This run uses the IHP SG13G2 PDK with a modified .lib file. The gates' delay, capacitance and power values were changed, so the results differ from those of the original IHP SG13G2. The other PDK files (.lef, .gds, wire RC) are unchanged.

### config.mk
export PLATFORM = ihp-sg13g2
export DESIGN_NAME = seg7_disp_arbiter_flat
export DESIGN_NICKNAME = d
export VERILOG_FILES = /design/src/rtl/seg7_disp_arbiter_if.sv /design/src/rtl/seg7_disp_arbiter.sv /design/src/flat_wrapper.sv
export SDC_FILE = /design/constraint.sdc
export NUM_CORES = 1
export LEC_CHECK = 0
export BUFFER_PORTS_ARGS = -buffer_cell sg13g2_buf_2
export CAP_MARGIN = 20
export CORE_MARGIN = 20
export CORE_UTILIZATION = 55
export DETAILED_ROUTE_END_ITERATION = 10
export LIB_FILES = /design/modified/sg13g2_stdcell_typ_1p20V_25C.lib
export PLACE_DENSITY = 0.83
export SYNTH_ARGS = -nofsm -noshare
export SYNTH_HDL_FRONTEND = slang
export SYNTH_SLANG_ARGS = --single-unit
### constraint.sdc
create_clock -name clk -period 2.1 [get_ports clk]
set_input_delay 0.315 -clock clk [delete_from_list [all_inputs] [get_ports clk]]
set_output_delay 0.315 -clock clk [all_outputs]
set_load 0.02 [all_outputs]
### src/rtl/seg7_disp_arbiter_if.sv
// seg7_disp_arbiter_if: request/display bundle between two requesters and the
// seven-segment display arbiter.
//   req_i   : per-requester request, held high until its ack
//   val0_i  : requester 0 value, NDIG hex digits, digit 0 in [3:0]
//   val1_i  : requester 1 value
//   lzb_i   : leading-zero blanking enable, sampled when a value is latched
//   ack_o   : one-cycle pulse, value latched for that requester
//   owner_o : one-hot current display owner, 0 = none since reset
//   digit_o : registered 4-bit codes per digit
//   blank_o : registered per-digit blank, 1 = dark
interface seg7_disp_arbiter_if #(parameter int NDIG = 6);
  logic [1:0]        req_i;
  logic [4*NDIG-1:0] val0_i;
  logic [4*NDIG-1:0] val1_i;
  logic              lzb_i;
  logic [1:0]        ack_o;
  logic [1:0]        owner_o;
  logic [4*NDIG-1:0] digit_o;
  logic [NDIG-1:0]   blank_o;

  modport master (output req_i, val0_i, val1_i, lzb_i,
                  input  ack_o, owner_o, digit_o, blank_o);
  modport slave  (input  req_i, val0_i, val1_i, lzb_i,
                  output ack_o, owner_o, digit_o, blank_o);
endinterface

### src/rtl/seg7_disp_arbiter.sv
// seg7_disp_arbiter: shares one NDIG-digit seven-segment bank between two
// requesters. A granted value is latched and held for at least HOLD clocks,
// then the display is re-arbitrated round-robin.
//   clk   : clock, rising edge
//   rst_n : asynchronous active-low reset
//   bus   : slave side of seg7_disp_arbiter_if (req/val/lzb in,
//           ack/owner/digit/blank out, all outputs registered)
module seg7_disp_arbiter #(
  parameter int NDIG = 6,
  parameter int HOLD = 50000000,
  parameter int CW   = 26
) (
  input  logic               clk,
  input  logic               rst_n,
  seg7_disp_arbiter_if.slave bus
);

  typedef enum logic [1:0] {S_IDLE, S_SHOW, S_OPEN} state_t;

  localparam logic [CW-1:0] HOLD_M1 = CW'(HOLD - 1);

  state_t            state_q, state_d;
  logic [CW-1:0]     cnt_q, cnt_d;
  logic              ptr_q, ptr_d;      // requester favoured on a tie
  logic [1:0]        ack_q, ack_d;
  logic [1:0]        owner_q, owner_d;
  logic [4*NDIG-1:0] digit_q, digit_d;
  logic [NDIG-1:0]   blank_q, blank_d;

  logic              win;
  logic [4*NDIG-1:0] win_val;
  logic [NDIG-1:0]   lz_blank;
  logic              hold_done, arb_pt, grant;

  // Winner: a lone request wins outright, a tie goes to the pointer.
  assign win     = (bus.req_i == 2'b10) || ((bus.req_i == 2'b11) && ptr_q);
  assign win_val = win ? bus.val1_i : bus.val0_i;

  // Digit i goes dark when it and every digit above it are zero; digit 0
  // always stays lit so a zero value shows a single "0".
  assign lz_blank[0] = 1'b0;
  for (genvar i = 1; i < NDIG; i++) begin : g_lzb
    assign lz_blank[i] = bus.lzb_i & ~(|win_val[4*NDIG-1:4*i]);
  end

  assign hold_done = (state_q == S_SHOW) && (cnt_q == HOLD_M1);
  assign arb_pt    = (state_q != S_SHOW) || hold_done;
  assign grant     = arb_pt && (|bus.req_i);

  always_comb begin
    state_d = state_q;
    cnt_d   = cnt_q;
    ptr_d   = ptr_q;
    ack_d   = 2'b00;
    owner_d = owner_q;
    digit_d = digit_q;
    blank_d = blank_q;
    if (grant) begin
      digit_d = win_val;
      blank_d = lz_blank;
      ack_d   = win ? 2'b10 : 2'b01;
      owner_d = win ? 2'b10 : 2'b01;
      ptr_d   = ~win;
      cnt_d   = '0;
      state_d = S_SHOW;
    end else if (hold_done) begin
      state_d = S_OPEN;                 // counter freezes, display kept
    end else if (state_q == S_SHOW) begin
      cnt_d   = cnt_q + CW'(1);
    end
  end

  always_ff @(posedge clk or negedge rst_n) begin
    if (!rst_n) begin
      state_q <= S_IDLE;
      cnt_q   <= '0;
      ptr_q   <= 1'b0;
      ack_q   <= 2'b00;
      owner_q <= 2'b00;
      digit_q <= '0;
      blank_q <= '1;
    end else begin
      state_q <= state_d;
      cnt_q   <= cnt_d;
      ptr_q   <= ptr_d;
      ack_q   <= ack_d;
      owner_q <= owner_d;
      digit_q <= digit_d;
      blank_q <= blank_d;
    end
  end

  assign bus.ack_o   = ack_q;
  assign bus.owner_o = owner_q;
  assign bus.digit_o = digit_q;
  assign bus.blank_o = blank_q;

endmodule

### src/flat_wrapper.sv
// flat-port wrapper written by rule: the top's interface ports become plain ports
module seg7_disp_arbiter_flat 
#(
  parameter int NDIG = 6,
  parameter int HOLD = 50000000,
  parameter int CW   = 26
)
  (clk, rst_n, bus_req_i, bus_val0_i, bus_val1_i, bus_lzb_i, bus_ack_o, bus_owner_o, bus_digit_o, bus_blank_o);
  seg7_disp_arbiter_if #(.NDIG(NDIG)) bus_i ();
  input  logic clk;
  input  logic rst_n;
  input wire logic [$bits(bus_i.req_i)-1:0] bus_req_i;
  input wire logic [$bits(bus_i.val0_i)-1:0] bus_val0_i;
  input wire logic [$bits(bus_i.val1_i)-1:0] bus_val1_i;
  input wire logic [$bits(bus_i.lzb_i)-1:0] bus_lzb_i;
  output wire logic [$bits(bus_i.ack_o)-1:0] bus_ack_o;
  output wire logic [$bits(bus_i.owner_o)-1:0] bus_owner_o;
  output wire logic [$bits(bus_i.digit_o)-1:0] bus_digit_o;
  output wire logic [$bits(bus_i.blank_o)-1:0] bus_blank_o;
  assign bus_i.req_i = bus_req_i;
  assign bus_i.val0_i = bus_val0_i;
  assign bus_i.val1_i = bus_val1_i;
  assign bus_i.lzb_i = bus_lzb_i;
  assign bus_ack_o = bus_i.ack_o;
  assign bus_owner_o = bus_i.owner_o;
  assign bus_digit_o = bus_i.digit_o;
  assign bus_blank_o = bus_i.blank_o;
  seg7_disp_arbiter #(.NDIG(NDIG), .HOLD(HOLD), .CW(CW)) u_core (.clk(clk), .rst_n(rst_n), .bus(bus_i));
endmodule
### ihp-sg13g2_excerpts/config.mk
# Excerpt of ihp-sg13g2/config.mk
# A value set with ?= is a default, which the design's own settings replace.
export DONT_USE_CELLS += \
sg13g2_lgcp_1 \
sg13g2_sighold \
sg13g2_slgcp_1 \
sg13g2_dfrbp_2
export IO_PLACER_V ?= Metal2
export IO_PLACER_H ?= Metal3
export MIN_ROUTING_LAYER    ?= Metal2
export MAX_ROUTING_LAYER    ?= Metal5
### ihp-sg13g2_excerpts/tech.lef
# Excerpt of ihp-sg13g2/lef/sg13g2_tech.lef
LAYER Metal2
  TYPE ROUTING ;
  DIRECTION VERTICAL ;
  PITCH 0.48 ;
  WIDTH 0.20 ;
END Metal2
LAYER Metal3
  TYPE ROUTING ;
  DIRECTION HORIZONTAL ;
  PITCH 0.42 ;
  WIDTH 0.20 ;
END Metal3
LAYER Metal4
  TYPE ROUTING ;
  DIRECTION VERTICAL ;
  PITCH 0.48 ;
  WIDTH 0.20 ;
END Metal4
LAYER Metal5
  TYPE ROUTING ;
  DIRECTION HORIZONTAL ;
  PITCH 0.42 ;
  WIDTH 0.20 ;
END Metal5
# Excerpt of ihp-sg13g2/lef/sg13g2_stdcell.lef
SITE CoreSite
  CLASS CORE ;
  SIZE 0.48 BY 3.78 ;
END CoreSite
### ihp-sg13g2_excerpts/setRC.tcl
# Excerpt of ihp-sg13g2/setRC.tcl
# kohm/um and pF/um, for estimates until the routed wires are extracted.
set_layer_rc -layer Metal2 -resistance 2.53519E-03 -capacitance 1.69121E-04
set_layer_rc -layer Metal3 -resistance 1.54329E-03 -capacitance 1.82832E-04
set_layer_rc -layer Metal4 -resistance 6.31424E-04 -capacitance 1.66454E-04
set_layer_rc -layer Metal5 -resistance 6.84051E-04 -capacitance 8.57431E-05
set_wire_rc -signal -resistance 2.07259E-03 -capacitance 1.73072E-04
set_wire_rc -clock -resistance 2.48603E-03 -capacitance 1.44812E-04
### ihp-sg13g2_excerpts/modified/cells.lib
/* modified .lib: these are not the original PDK's values */
/* Excerpt of the modified library that the flow read. It holds, for a selection of cell families,
   the type with the most instances after synthesis. It also covers part of the worst setup path
   after layout. Delay tables are given for some arcs of that path, cut to the rows and columns near
   its slews and loads. Where several tables fit an arc's edges, the slowest sets its delay; tables
   that set no delay on this path are left out. Further tables are examples, with their first few
   index points only. Other cells, attributes and tables are omitted. */
/* /design/modified/sg13g2_stdcell_typ_1p20V_25C.lib (modified) */
library (sg13g2_stdcell_typ_1p20V_25C) {
  delay_model : table_lookup;
  capacitive_load_unit (1,pf);
  leakage_power_unit : "1pW";
  time_unit : "1ns";
  voltage_unit : "1V";
  input_threshold_pct_fall : 50;
  input_threshold_pct_rise : 50;
  nom_voltage : 1.2;
  output_threshold_pct_fall : 50;
  output_threshold_pct_rise : 50;
  slew_lower_threshold_pct_fall : 20;
  slew_lower_threshold_pct_rise : 20;
  slew_upper_threshold_pct_fall : 80;
  slew_upper_threshold_pct_rise : 80;
  power_lut_template (POWER_7x7ds1) {
    variable_1 : input_transition_time;
    variable_2 : total_output_net_capacitance;
  }
  lu_table_template (TIMING_DELAY_7x7ds1) {
    variable_1 : input_net_transition;
    variable_2 : total_output_net_capacitance;
  }
  power_lut_template (passive_POWER_7x1ds1) {
    variable_1 : input_transition_time;
  }
  cell (sg13g2_a21oi_1) {
    area : 9.072;
    cell_leakage_power : 73.2653;
    pin (Y) {
      direction : "output";
      function : "!((A1*A2)+B1)";
      timing () {
        related_pin : "B1";
        timing_sense : negative_unate;
        timing_type : combinational;
        when : "(A1 * !A2)";
        cell_fall (TIMING_DELAY_7x7ds1) {
          index_1 ("0.0186, 0.0966");
          index_2 ("0.001, 0.0234, 0.039");
          values ( \
            "0.0151375, 0.0505601, 0.0741744", \
            "0.029953, 0.0819556, 0.107632" \
          );
        }
      }
    }
    pin (A1) {
      direction : "input";
      capacitance : 0.00313448;
      rise_capacitance : 0.00310536;
      fall_capacitance : 0.0031636;
    }
    pin (A2) {
      direction : "input";
      capacitance : 0.00317147;
      rise_capacitance : 0.00321965;
      fall_capacitance : 0.00312329;
    }
    pin (B1) {
      direction : "input";
      capacitance : 0.00299342;
      rise_capacitance : 0.00306675;
      fall_capacitance : 0.0029201;
    }
  }
  cell (sg13g2_and2_1) {
    area : 9.072;
    cell_leakage_power : 99.0792;
    pin (X) {
      direction : "output";
      function : "(A*B)";
    }
    pin (A) {
      direction : "input";
      capacitance : 0.00264426;
      rise_capacitance : 0.00264614;
      fall_capacitance : 0.00264237;
    }
    pin (B) {
      direction : "input";
      capacitance : 0.00263756;
      rise_capacitance : 0.00269308;
      fall_capacitance : 0.00258205;
    }
  }
  cell (sg13g2_and4_1) {
    area : 14.5152;
    pin (X) {
      direction : "output";
      function : "(A*B*C*D)";
      timing () {
        related_pin : "B";
        timing_sense : positive_unate;
        timing_type : combinational;
        cell_rise (TIMING_DELAY_7x7ds1) {
          index_1 ("0.0186, 0.0966, 0.174");
          index_2 ("0.001, 0.0234");
          values ( \
            "0.125031, 0.206581", \
            "0.153905, 0.235734", \
            "0.176949, 0.26021" \
          );
        }
      }
    }
    pin (A) {
      direction : "input";
      capacitance : 0.00246456;
      rise_capacitance : 0.00245066;
      fall_capacitance : 0.00247847;
    }
    pin (B) {
      direction : "input";
      capacitance : 0.00259562;
      rise_capacitance : 0.00263147;
      fall_capacitance : 0.00255976;
    }
    pin (C) {
      direction : "input";
      capacitance : 0.00259084;
      rise_capacitance : 0.00263637;
      fall_capacitance : 0.00254531;
    }
    pin (D) {
      direction : "input";
      capacitance : 0.00259912;
      rise_capacitance : 0.00265446;
      fall_capacitance : 0.00254376;
    }
  }
  cell (sg13g2_buf_1) {
    area : 7.2576;
    cell_leakage_power : 55.1585;
    pin (X) {
      direction : "output";
      function : "A";
    }
    pin (A) {
      direction : "input";
      capacitance : 0.00262553;
      rise_capacitance : 0.00265957;
      fall_capacitance : 0.0025915;
    }
  }
  cell (sg13g2_buf_2) {
    area : 9.072;
    pin (X) {
      direction : "output";
      function : "A";
      timing () {
        related_pin : "A";
        timing_sense : positive_unate;
        timing_type : combinational;
        cell_fall (TIMING_DELAY_7x7ds1) {
          index_1 ("0.174, 0.3294");
          index_2 ("0.0468, 0.078");
          values ( \
            "0.135712, 0.161537", \
            "0.163751, 0.189534" \
          );
        }
      }
    }
    pin (A) {
      direction : "input";
      capacitance : 0.00303834;
      rise_capacitance : 0.00308908;
      fall_capacitance : 0.0029876;
    }
  }
  cell (sg13g2_dfrbpq_1) {
    area : 48.9888;
    cell_leakage_power : 234.837;
    pin (Q) {
      direction : "output";
      function : "IQ";
      timing () {
        related_pin : "CLK";
        timing_sense : non_unate;
        timing_type : rising_edge;
        cell_rise (TIMING_DELAY_7x7ds1) {
          index_1 ("0.0186, 0.0966, 0.174");
          index_2 ("0.0234, 0.039");
          values ( \
            "0.210478, 0.251628", \
            "0.246717, 0.287977", \
            "0.270987, 0.312237" \
          );
        }
      }
    }
    pin (CLK) {
      direction : "input";
      capacitance : 0.00315744;
      rise_capacitance : 0.00338506;
      fall_capacitance : 0.00289187;
      internal_power () {
        rise_power (passive_POWER_7x1ds1) {
          index_1 ("0.0186, 0.0966, 0.174");
          values ( \
            "0.00729089, 0.00703593, 0.00705335" \
          );
        }
      }
    }
    pin (D) {
      direction : "input";
      capacitance : 0.00161837;
      rise_capacitance : 0.00160686;
      fall_capacitance : 0.00162988;
    }
    pin (RESET_B) {
      direction : "input";
      capacitance : 0.00579879;
      rise_capacitance : 0.00581011;
      fall_capacitance : 0.00578935;
    }
    ff (IQ,IQN) {
      clear : "RESET_B'";
      clocked_on : "CLK";
      next_state : "D";
    }
  }
  cell (sg13g2_inv_1) {
    area : 5.4432;
    cell_leakage_power : 45.9923;
    pin (Y) {
      direction : "output";
      function : "!(A)";
      timing () {
        related_pin : "A";
        timing_sense : negative_unate;
        timing_type : combinational;
        cell_rise (TIMING_DELAY_7x7ds1) {
          index_1 ("0.0186, 0.0966, 0.174");
          index_2 ("0.001, 0.0234, 0.039");
          values ( \
            "0.0143953, 0.0594278, 0.0896959", \
            "0.0278834, 0.0891653, 0.120639", \
            "0.0346215, 0.112721, 0.147866" \
          );
        }
      }
    }
    pin (A) {
      direction : "input";
      capacitance : 0.00229396;
      rise_capacitance : 0.00233536;
      fall_capacitance : 0.00225257;
    }
  }
  cell (sg13g2_mux2_1) {
    area : 18.144;
    cell_leakage_power : 120.706;
    pin (X) {
      direction : "output";
      function : "(!S*A0)+(S*A1)";
      timing () {
        related_pin : "A0";
        timing_sense : positive_unate;
        timing_type : combinational;
        cell_rise (TIMING_DELAY_7x7ds1) {
          index_1 ("0.0186, 0.0966, 0.174");
          index_2 ("0.001, 0.0234");
          values ( \
            "0.0653205, 0.123709", \
            "0.0946831, 0.153347", \
            "0.114664, 0.174066" \
          );
        }
      }
      internal_power () {
        related_pin : "S";
        rise_power (POWER_7x7ds1) {
          index_1 ("0.0186, 0.0966, 0.174");
          index_2 ("0.001, 0.0234");
          values ( \
            "0.00635374, 0.00662016", \
            "0.0062898, 0.00654271", \
            "0.00626796, 0.00647131" \
          );
        }
      }
    }
    pin (A0) {
      direction : "input";
      capacitance : 0.00233566;
      rise_capacitance : 0.00237133;
      fall_capacitance : 0.00229999;
    }
    pin (A1) {
      direction : "input";
      capacitance : 0.00242307;
      rise_capacitance : 0.0024586;
      fall_capacitance : 0.00238755;
    }
    pin (S) {
      direction : "input";
      capacitance : 0.00424226;
      rise_capacitance : 0.00428114;
      fall_capacitance : 0.00420339;
    }
  }
  cell (sg13g2_nand3_1) {
    area : 9.072;
    cell_leakage_power : 68.876;
    pin (Y) {
      direction : "output";
      function : "!(A*B*C)";
      timing () {
        related_pin : "A";
        timing_sense : negative_unate;
        timing_type : combinational;
        cell_rise (TIMING_DELAY_7x7ds1) {
          index_1 ("0.0186, 0.0966");
          index_2 ("0.001, 0.0234, 0.039");
          values ( \
            "0.0233129, 0.0813424, 0.12069", \
            "0.0448577, 0.120455, 0.161067" \
          );
        }
      }
    }
    pin (A) {
      direction : "input";
      capacitance : 0.00299496;
      rise_capacitance : 0.00303237;
      fall_capacitance : 0.00295755;
    }
    pin (B) {
      direction : "input";
      capacitance : 0.00312987;
      rise_capacitance : 0.00323951;
      fall_capacitance : 0.00302023;
    }
    pin (C) {
      direction : "input";
      capacitance : 0.00309834;
      rise_capacitance : 0.00322426;
      fall_capacitance : 0.00297241;
    }
  }
  cell (sg13g2_nor2_1) {
    area : 7.2576;
    cell_leakage_power : 57.2172;
    pin (Y) {
      direction : "output";
      function : "!(A+B)";
    }
    pin (A) {
      direction : "input";
      capacitance : 0.00310149;
      rise_capacitance : 0.00307242;
      fall_capacitance : 0.00313056;
    }
    pin (B) {
      direction : "input";
      capacitance : 0.00297744;
      rise_capacitance : 0.00305263;
      fall_capacitance : 0.00290225;
    }
  }
  cell (sg13g2_nor3_1) {
    area : 9.072;
    pin (Y) {
      direction : "output";
      function : "!(A+B+C)";
      timing () {
        related_pin : "A";
        timing_sense : negative_unate;
        timing_type : combinational;
        cell_rise (TIMING_DELAY_7x7ds1) {
          index_1 ("0.0186, 0.0966");
          index_2 ("0.001, 0.0234, 0.039");
          values ( \
            "0.0537366, 0.192921, 0.288499", \
            "0.071638, 0.212089, 0.307966" \
          );
        }
      }
    }
    pin (A) {
      direction : "input";
      capacitance : 0.0030712;
      rise_capacitance : 0.00302953;
      fall_capacitance : 0.00311286;
    }
    pin (B) {
      direction : "input";
      capacitance : 0.00308271;
      rise_capacitance : 0.0030729;
      fall_capacitance : 0.00309252;
    }
    pin (C) {
      direction : "input";
      capacitance : 0.00295674;
      rise_capacitance : 0.0030357;
      fall_capacitance : 0.00287777;
    }
  }
  cell (sg13g2_o21ai_1) {
    area : 9.072;
    cell_leakage_power : 65.8528;
    pin (Y) {
      direction : "output";
      function : "!((A1+A2)*B1)";
      timing () {
        related_pin : "A2";
        timing_sense : negative_unate;
        timing_type : combinational;
        cell_fall (TIMING_DELAY_7x7ds1) {
          index_1 ("0.0966, 0.174");
          index_2 ("0.001, 0.0234, 0.039, 0.0648");
          values ( \
            "0.0625656, 0.168741, 0.233757, 0.340186", \
            "0.0752713, 0.197652, 0.26575, 0.373535" \
          );
        }
      }
      internal_power () {
        related_pin : "B1";
        rise_power (POWER_7x7ds1) {
          index_1 ("0.0186, 0.0966");
          index_2 ("0.001, 0.0234, 0.039");
          values ( \
            "0.00141543, 0.00184466, 0.00183829", \
            "0.00128725, 0.0016474, 0.00167997" \
          );
        }
      }
    }
    pin (A1) {
      direction : "input";
      capacitance : 0.00377614;
      rise_capacitance : 0.00387988;
      fall_capacitance : 0.00367239;
    }
    pin (A2) {
      direction : "input";
      capacitance : 0.00374147;
      rise_capacitance : 0.00395084;
      fall_capacitance : 0.0035321;
    }
    pin (B1) {
      direction : "input";
      capacitance : 0.00359479;
      rise_capacitance : 0.00369557;
      fall_capacitance : 0.003494;
    }
  }
  cell (sg13g2_or3_1) {
    area : 12.7008;
    cell_leakage_power : 64.6192;
    pin (X) {
      direction : "output";
      function : "(A+B+C)";
      timing () {
        related_pin : "A";
        timing_sense : positive_unate;
        timing_type : combinational;
        cell_rise (TIMING_DELAY_7x7ds1) {
          index_1 ("0.0186, 0.0966");
          index_2 ("0.001, 0.0234");
          values ( \
            "0.0639108, 0.130875", \
            "0.104388, 0.171742" \
          );
        }
      }
    }
    pin (A) {
      direction : "input";
      capacitance : 0.00295742;
      rise_capacitance : 0.00296948;
      fall_capacitance : 0.00294537;
    }
    pin (B) {
      direction : "input";
      capacitance : 0.0028815;
      rise_capacitance : 0.00292339;
      fall_capacitance : 0.0028396;
    }
    pin (C) {
      direction : "input";
      capacitance : 0.00273951;
      rise_capacitance : 0.0028493;
      fall_capacitance : 0.00262973;
    }
  }
  cell (sg13g2_xor2_1) {
    area : 14.5152;
    cell_leakage_power : 85.0158;
    pin (X) {
      direction : "output";
      function : "(A^B)";
      timing () {
        related_pin : "A";
        timing_sense : non_unate;
        timing_type : combinational;
        cell_rise (TIMING_DELAY_7x7ds1) {
          index_1 ("0.0186, 0.0966");
          index_2 ("0.001, 0.0234, 0.039");
          values ( \
            "0.0346485, 0.112494, 0.165809", \
            "0.0515304, 0.132023, 0.185512" \
          );
        }
      }
    }
    pin (A) {
      direction : "input";
      capacitance : 0.0053431;
      rise_capacitance : 0.00540669;
      fall_capacitance : 0.0052795;
    }
    pin (B) {
      direction : "input";
      capacitance : 0.00477612;
      rise_capacitance : 0.0048516;
      fall_capacitance : 0.00470064;
    }
  }
}
# results with the modified .lib
# ---- Word-level counts from Yosys, hierarchy flattened
# Index checks and enable logic that the tools add are counted.
dict set report word_totals {
  output_inout_bits 34
  register_bits 63
  inputBits 53
}
dict set report classes {
  n_reduce_logical 14
  eq_ne 6
  bitwise 11
  n_mux 8
  n_addsub 1
}
# op count
set op_table {}
lappend op_table {{$mux 26} 3}
lappend op_table {{$add 26x1->26 const B} 1}
lappend op_table {{$eq 26x26->1 const B} 1}
lappend op_table {{$mux 24} 1}
lappend op_table {{$reduce_or 20->1} 1}
lappend op_table {{$reduce_or 16->1} 1}
lappend op_table {{$reduce_or 12->1} 1}
lappend op_table {{$mux 2} 4}
lappend op_table {{$reduce_or 8->1} 1}
lappend op_table {{$not 1->1} 6}
lappend op_table {{$and 1x1->1} 5}
lappend op_table {{$eq 2x2->1 const B} 2}
lappend op_table {{$reduce_bool 2->1} 2}
lappend op_table {{$reduce_or 4->1} 1}
lappend op_table {{$logic_and 1x1->1} 3}
lappend op_table {{$eq 2x1->1 const B} 1}
lappend op_table {{$logic_or 1x1->1} 2}
lappend op_table {{$ne 2x1->1 const B} 1}
lappend op_table {{$ne 2x2->1 const B} 1}
lappend op_table {{$reduce_and 2->1} 1}
lappend op_table {{$reduce_or 2->1} 1}

# ---- Depth between registers and ports, before layout
dict set report logic_depth {
  ltp_word 7
  ltp_mapped 9
  mapped_depth_nobuf 6
}

# ---- Worst setup path before layout
# OpenSTA, ideal clock, no wires.
dict set report synth_path {
  kind {register to register}
  start {register u_core.cnt_q[1]}
  end {register u_core.digit_q[15] (netlist: u_core.bus.digit_o[15])}
  setup_slack_ns 0.866
  required_time_ns 1.989
  synth_period_minus_slack_ns 1.234
  setup_time_ns 0.111
  arrival_ns 1.122
  path_buffers 3
  stages_incl_launch_ff 9
  path_cell_list {dfrbpq_1 > and4_1 > and4_1 > and3_1 > buf_2 > o21ai_1 > buf_4 > buf_8 > mux2_1}
}
dict set report synth_via {
  elab_chain_cells 4
}
# element line
set synth_lines {}
lappend synth_lines {{from (decl)} seg7_disp_arbiter.sv:23} ;# logic [CW-1:0] cnt_q, cnt_d;
lappend synth_lines {{from (signal assigned)} seg7_disp_arbiter.sv:84} ;# cnt_q <= cnt_d;
lappend synth_lines {{$eq 26x26->1} seg7_disp_arbiter.sv:46} ;# assign hold_done = (state_q == S_SHOW) && (cnt_q == HOLD_M1);
lappend synth_lines {{$logic_and 1x1->1} seg7_disp_arbiter.sv:46}
lappend synth_lines {{$logic_or 1x1->1} seg7_disp_arbiter.sv:47} ;# assign arb_pt = (state_q != S_SHOW) || hold_done;
lappend synth_lines {{$logic_and 1x1->1} seg7_disp_arbiter.sv:48} ;# assign grant = arb_pt && (|bus.req_i);
lappend synth_lines {{to (signal assigned)} seg7_disp_arbiter.sv:88} ;# digit_q <= digit_d;
lappend synth_lines {{to (decl)} seg7_disp_arbiter.sv:27} ;# logic [4*NDIG-1:0] digit_q, digit_d;
# No other way between the ends.
# A chain may end at the register's enable or synchronous reset.

# ---- Final worst setup path
dict set report layout_path {
  start {register u_core.cnt_q[1]}
  end {register u_core.blank_q[3] (netlist: u_core.bus.blank_o[3])}
}
dict set report layout_via {
  elab_chain_cells 4
}
# element line
set layout_lines {}
lappend layout_lines {{$eq 26x26->1} seg7_disp_arbiter.sv:46}
lappend layout_lines {{$logic_and 1x1->1} seg7_disp_arbiter.sv:46}
lappend layout_lines {{$logic_or 1x1->1} seg7_disp_arbiter.sv:47}
lappend layout_lines {{$logic_and 1x1->1} seg7_disp_arbiter.sv:48}
lappend layout_lines {{to (signal assigned)} seg7_disp_arbiter.sv:89} ;# blank_q <= blank_d;
lappend layout_lines {{to (decl)} seg7_disp_arbiter.sv:28} ;# logic [NDIG-1:0] blank_q, blank_d;
# No other way between the ends.

# ---- Cells and area after synthesis, for the excerpt's cell types
# cell count area_um2
set synth_cell_usage {}
lappend synth_cell_usage {dfrbpq_1 62 3037.3}
lappend synth_cell_usage {mux2_1 50 907.2}
lappend synth_cell_usage {o21ai_1 30 272.2}
lappend synth_cell_usage {nand3_1 24 217.7}
lappend synth_cell_usage {a21oi_1 15 136.1}
lappend synth_cell_usage {nor2_1 12 87.1}
lappend synth_cell_usage {inv_1 10 54.4}
lappend synth_cell_usage {and2_1 9 81.6}
lappend synth_cell_usage {nor3_1 9 81.6}
lappend synth_cell_usage {and4_1 8 116.1}
lappend synth_cell_usage {buf_1 6 43.5}
lappend synth_cell_usage {buf_2 3 27.2}
lappend synth_cell_usage {xor2_1 1 14.5}
lappend synth_cell_usage {or3_1 1 12.7}
lappend synth_cell_usage {{types not in the excerpt (13)} 56 605.9}
lappend synth_cell_usage {total 296 5695.3}

# ---- Worst setup path after layout, arc by arc
# With extracted wires. A load is pins plus wire; the timer also models wire resistance, so a delay can differ from the table's value at that load.
dict set report layout_launch {
  kind {register to register}
  launch_clk_at_ns 0.2449
}
# cell arc edges wire_delay_in_ns input_transition_ns fanout load_pF cell_delay_ns
set layout_path_arcs {}
lappend layout_path_arcs {dfrbpq_1 {CLK -> Q} {rise -> rise} 0.0000 0.0215 7 0.0325 0.2354}
lappend layout_path_arcs {and4_1 {B -> X} {rise -> rise} 0.0004 0.1303 4 0.0150 0.2153}
lappend layout_path_arcs {and4_1 {D -> X} {rise -> rise} 0.0002 0.0829 4 0.0156 0.2125}
lappend layout_path_arcs {and3_1 {B -> X} {rise -> rise} 0.0001 0.0844 7 0.0311 0.2182}
lappend layout_path_arcs {o21ai_1 {A2 -> Y} {rise -> fall} 0.0002 0.1337 6 0.0290 0.2063}
lappend layout_path_arcs {buf_2 {A -> X} {fall -> fall} 0.0001 0.1882 8 0.0492 0.1398}
lappend layout_path_arcs {buf_1 {A -> X} {fall -> fall} 0.0011 0.0631 8 0.0366 0.1143}
lappend layout_path_arcs {nor3_1 {A -> Y} {fall -> rise} 0.0006 0.0867 1 0.0061 0.1014}
lappend layout_path_arcs {a21oi_1 {B1 -> Y} {rise -> fall} 0.0000 0.0811 1 0.0055 0.0368}
dict set report layout_path_end {
  arrival_ns 1.7277
  required_time_ns 2.2310
  setup_slack_ns 0.5033
}

# results with the modified .lib
==> summary.txt <==
Drt
  – Total number of vias: 2553
  – WL per Instance: 26.2 um
  – Antenna Nets Post-Route: 0
  – Vias per std cell: 6.15
  – Drt total wl: 10900 um
  – DRC errors left: 0
  – Drt first-iter violations: 151
  – TritonRoute pass-1 iters: 4

Pwr
  – Power density over the cells: 345 nW/um^2
  – Internal: 1.79 mW
  – Switching power: 0.611 mW
  – Sw frac: 25.5%
  – Combinational Power Share: 11.7%
  – Static leakage: 136 nW
  – Max VDD drop: 4860 uV
  – Clock power frac: 34.4%
  – Reg power frac: 53.9%

Logic synthesis
  – Syn_nets: 349
  – Avg Inst Size Synth: 19.2 um^2
  – Yosys warns: 1
  – Seq/Total Area, Yosys: 53.3%
  – Synth Register Bits: 62
  – Mapped Cells: 296
  – Synth cell types: 27
  – Cell Area, Synth: 5700 um^2

Worst setup path
  – CP arrival: 1730 ps
  – Critical R2R Launch: u_core.cnt_q[1]$_DFFE_PN0P_
  – Crit path from: u_core.cnt_q[1]$_DFFE_PN0P_
  – R2R depth: 8
  – FF-to-FF setup slack: 500 ps
  – R2r endpoint: u_core.bus.blank_o[3]$_DFFE_PN1P_
  – CP Max Fanout: 8
  – CP Data Required Time: 2230 ps
  – Crit path kind: flop to flop
  – Worst setup SP type: flop
  – Critical path capture point type: flop
  – CP endpoint: u_core.bus.blank_o[3]$_DFFE_PN1P_

Job
  – Max-cap viol count: 0

Clock tree
  – Setup Fix Bufs, Post-CTS: 0
  – Worst-skew pair later-pin latency: 250 ps
  – Resized Gates After CTS: 0
  – Clock root cell: buf_4
  – Total CTS buffers: 17
  – CTS max path bufs: 2
  – TritonCTS clock tree: built
  – H-tree Lvls: 4
  – Clk slew on worst S/H paths: 20 ps
  – Sink Count: 62
  – Hold_buf cts: 0

Cells and area
  – Fill count: 437
  – Final non-filler cell area: 6950 um^2
  – Leading cell type in the layout, fill and taps excluded: buf_2
  – Share of cells above drive strength 1: 25.8%
  – Finished Layout Cells: 415
  – Area added between synthesis and finish: 22.1%
  – Final #Nets: 468
  – Diode count: 0
  – Most frequent cells in the layout: 89 x buf_2, 62 x dfrbpq_1, 50 x mux2_1, 30 x o21ai_1, 25 x buf_1

Place
  – GPL Wtd Cong: 0.598
  – DP Cell Count: 396
  – Dpl hpwl: 8780 um
  – Worst slack, placed: 518 ps
  – # port buffers: 86
  – Placed cell area: 6540 um^2

STA
  – Rel. slew slack: 87.3%
  – Finish-stage setup viols: 0
  – Crit share post-route: 76.0%
  – Final Hold Violating Endpoints: 0
  – Slew Viols, Final: 0
  – Pins over their fanout limit: 1
  – Final worst setup slack: 503 ps
  – Actual slew at the worst max-slew pin: 320 ps
  – Post-Route Skew: 3.27 ps
  – RSZ-0062 raised after global routing: no
  – Final hold slack: 253 ps
  – Max Freq: 0.626 GHz
  – Min Clock Period, post-route: 1600 ps
  – Final TNS setup: 0 ps

Global routing
  – Vias in the first global route: 2675
  – Gr ovfl total: 0
  – Initial antenna violation count: 0
  – Pin count of the biggest net entering global routing: 17
  – First-pass GRT wire length: 16900 um
  – GRT Util Overall: 7.67%

Floorplan
  – Die Y: 142 um
  – CORE AREA: 9950 um^2
  – Num rows: 26
  – Starting Density: 57.2%
  – Die W: 142 um
  – Io pins: 87
  – DIE AREA: 20100 um^2
  – Tapcell Cnt: 0

Outcome
  – Failing checks: fanout limit
  – Outcome: finished with violations

Hold path
  – Hold Crit Class: flop to flop
Yosys cell counts:
cell	number	area (um^2)
buf_2	3	27.2
mux2_1	50	907
a22oi_1	2	21.7
and4_1	8	116
or3_1	1	12.7
nand4_1	9	98.0
nor4_2	1	21.8
nand2_1	11	79.8
and3_1	2	25.4
o21ai_1	30	272
dfrbpq_1	62	3040
or2_1	1	9.07
a21o_1	9	114
nand3b_1	1	12.7
buf_1	6	43.5
nand3_1	24	218
and2_1	9	81.6
buf_8	1	23.6
nor2b_1	5	45.4
xor2_1	1	14.5
nor4_1	9	98.0
nand2b_1	3	27.2
buf_4	2	29.0
a21oi_1	15	136
nor2_1	12	87.1
nor3_1	9	81.6
inv_1	10	54.4
stage by stage:
stage | power, mW | utilization, %
2_1_floorplan | 1.43 | -
3_3_place_gp | 1.56 | 65.7
3_5_place_dp | 1.58 | 65.7
4_1_cts | 2.41 | 69.9
5_1_grt | 2.50 | 69.9
6_report | 2.40 | 69.9
flip-flops by register name, summed over array words and instances, names as in the netlist:
name,count
u_core.bus.owner_o,2
u_core.bus.blank_o,6
u_core.state_q,2
u_core.bus.digit_o,24
u_core.bus.ack_o,2
u_core.cnt_q,26
worst max-delay path, stage by stage, from the launching register on:
cell	delay [ps]
dfrbpq_1	240
and4_1	220
and4_1	210
and3_1	220
o21ai_1	210
buf_2	140
buf_1	110
nor3_1	100
a21oi_1	40
power groups by stage:
| stage | Clock, mW | Combinational, mW | Sequential (mW) |
|---|---|---|---|
| floorplan | 0 | 0.134 | 1.30 |
| global placement | 0 | 0.269 | 1.29 |
| detailed placement | 0 | 0.279 | 1.30 |
| CTS | 0.840 | 0.280 | 1.29 |
| global route | 0.884 | 0.310 | 1.31 |
| finish | 0.825 | 0.280 | 1.29 |
cell families (layout without fill, tap and decap cells):
kind of cell / Yosys count / count (layout) / share of synthesized area [%]
AND/OR/NAND/NOR: 105 / 105 / 17.8
flip-flops: 62 / 62 / 53.3
AO/OA/AOI/OAI: 56 / 56 / 9.56
multiplexers: 50 / 50 / 15.9
buffers and inverters: 22 / 141 / 3.12
XOR/XNOR: 1 / 1 / 0.255
metal layers:
layer,track usage (%),wire [um],vias to the layer above
Metal5,0,0,-
Metal4,0,168,0
Metal3,12.7,5060,44
Metal2,18.6,5630,1139
Metal1,-,-,1370
area by class of cell:
cell class	instances	area, um^2	area share (%)
repair buffers	112	971	14.0
inverters	10	54.4	0.783
multi-input cells	212	2480	35.7
flip-flops and latches	62	3040	43.7
clock buffers	19	410	5.90
how the worst min path moves through the flow:
| stage | slack [ps] | end | from | depth (start not counted) |
|---|---|---|---|---|
| floorplan | 240 | u_core.bus.owner_o[0]$_DFFE_PN0P_ | u_core.bus.owner_o[0]$_DFFE_PN0P_ | 2 |
| global placement | 240 | u_core.bus.blank_o[0]$_DFFE_PN1P_ | u_core.bus.blank_o[0]$_DFFE_PN1P_ | 2 |
| detailed placement | 250 | u_core.bus.blank_o[0]$_DFFE_PN1P_ | u_core.bus.blank_o[0]$_DFFE_PN1P_ | 2 |
| CTS | 250 | u_core.bus.blank_o[5]$_DFFE_PN1P_ | bus_lzb_i | 4 |
| global route | 260 | u_core.bus.digit_o[12]$_DFFE_PN0P_ | rst_n | 1 |
| finish | 250 | u_core.bus.blank_o[5]$_DFFE_PN1P_ | u_core.bus.blank_o[5]$_DFFE_PN1P_ | 2 |
No activity file was read; power rests on OpenSTA's default activity.
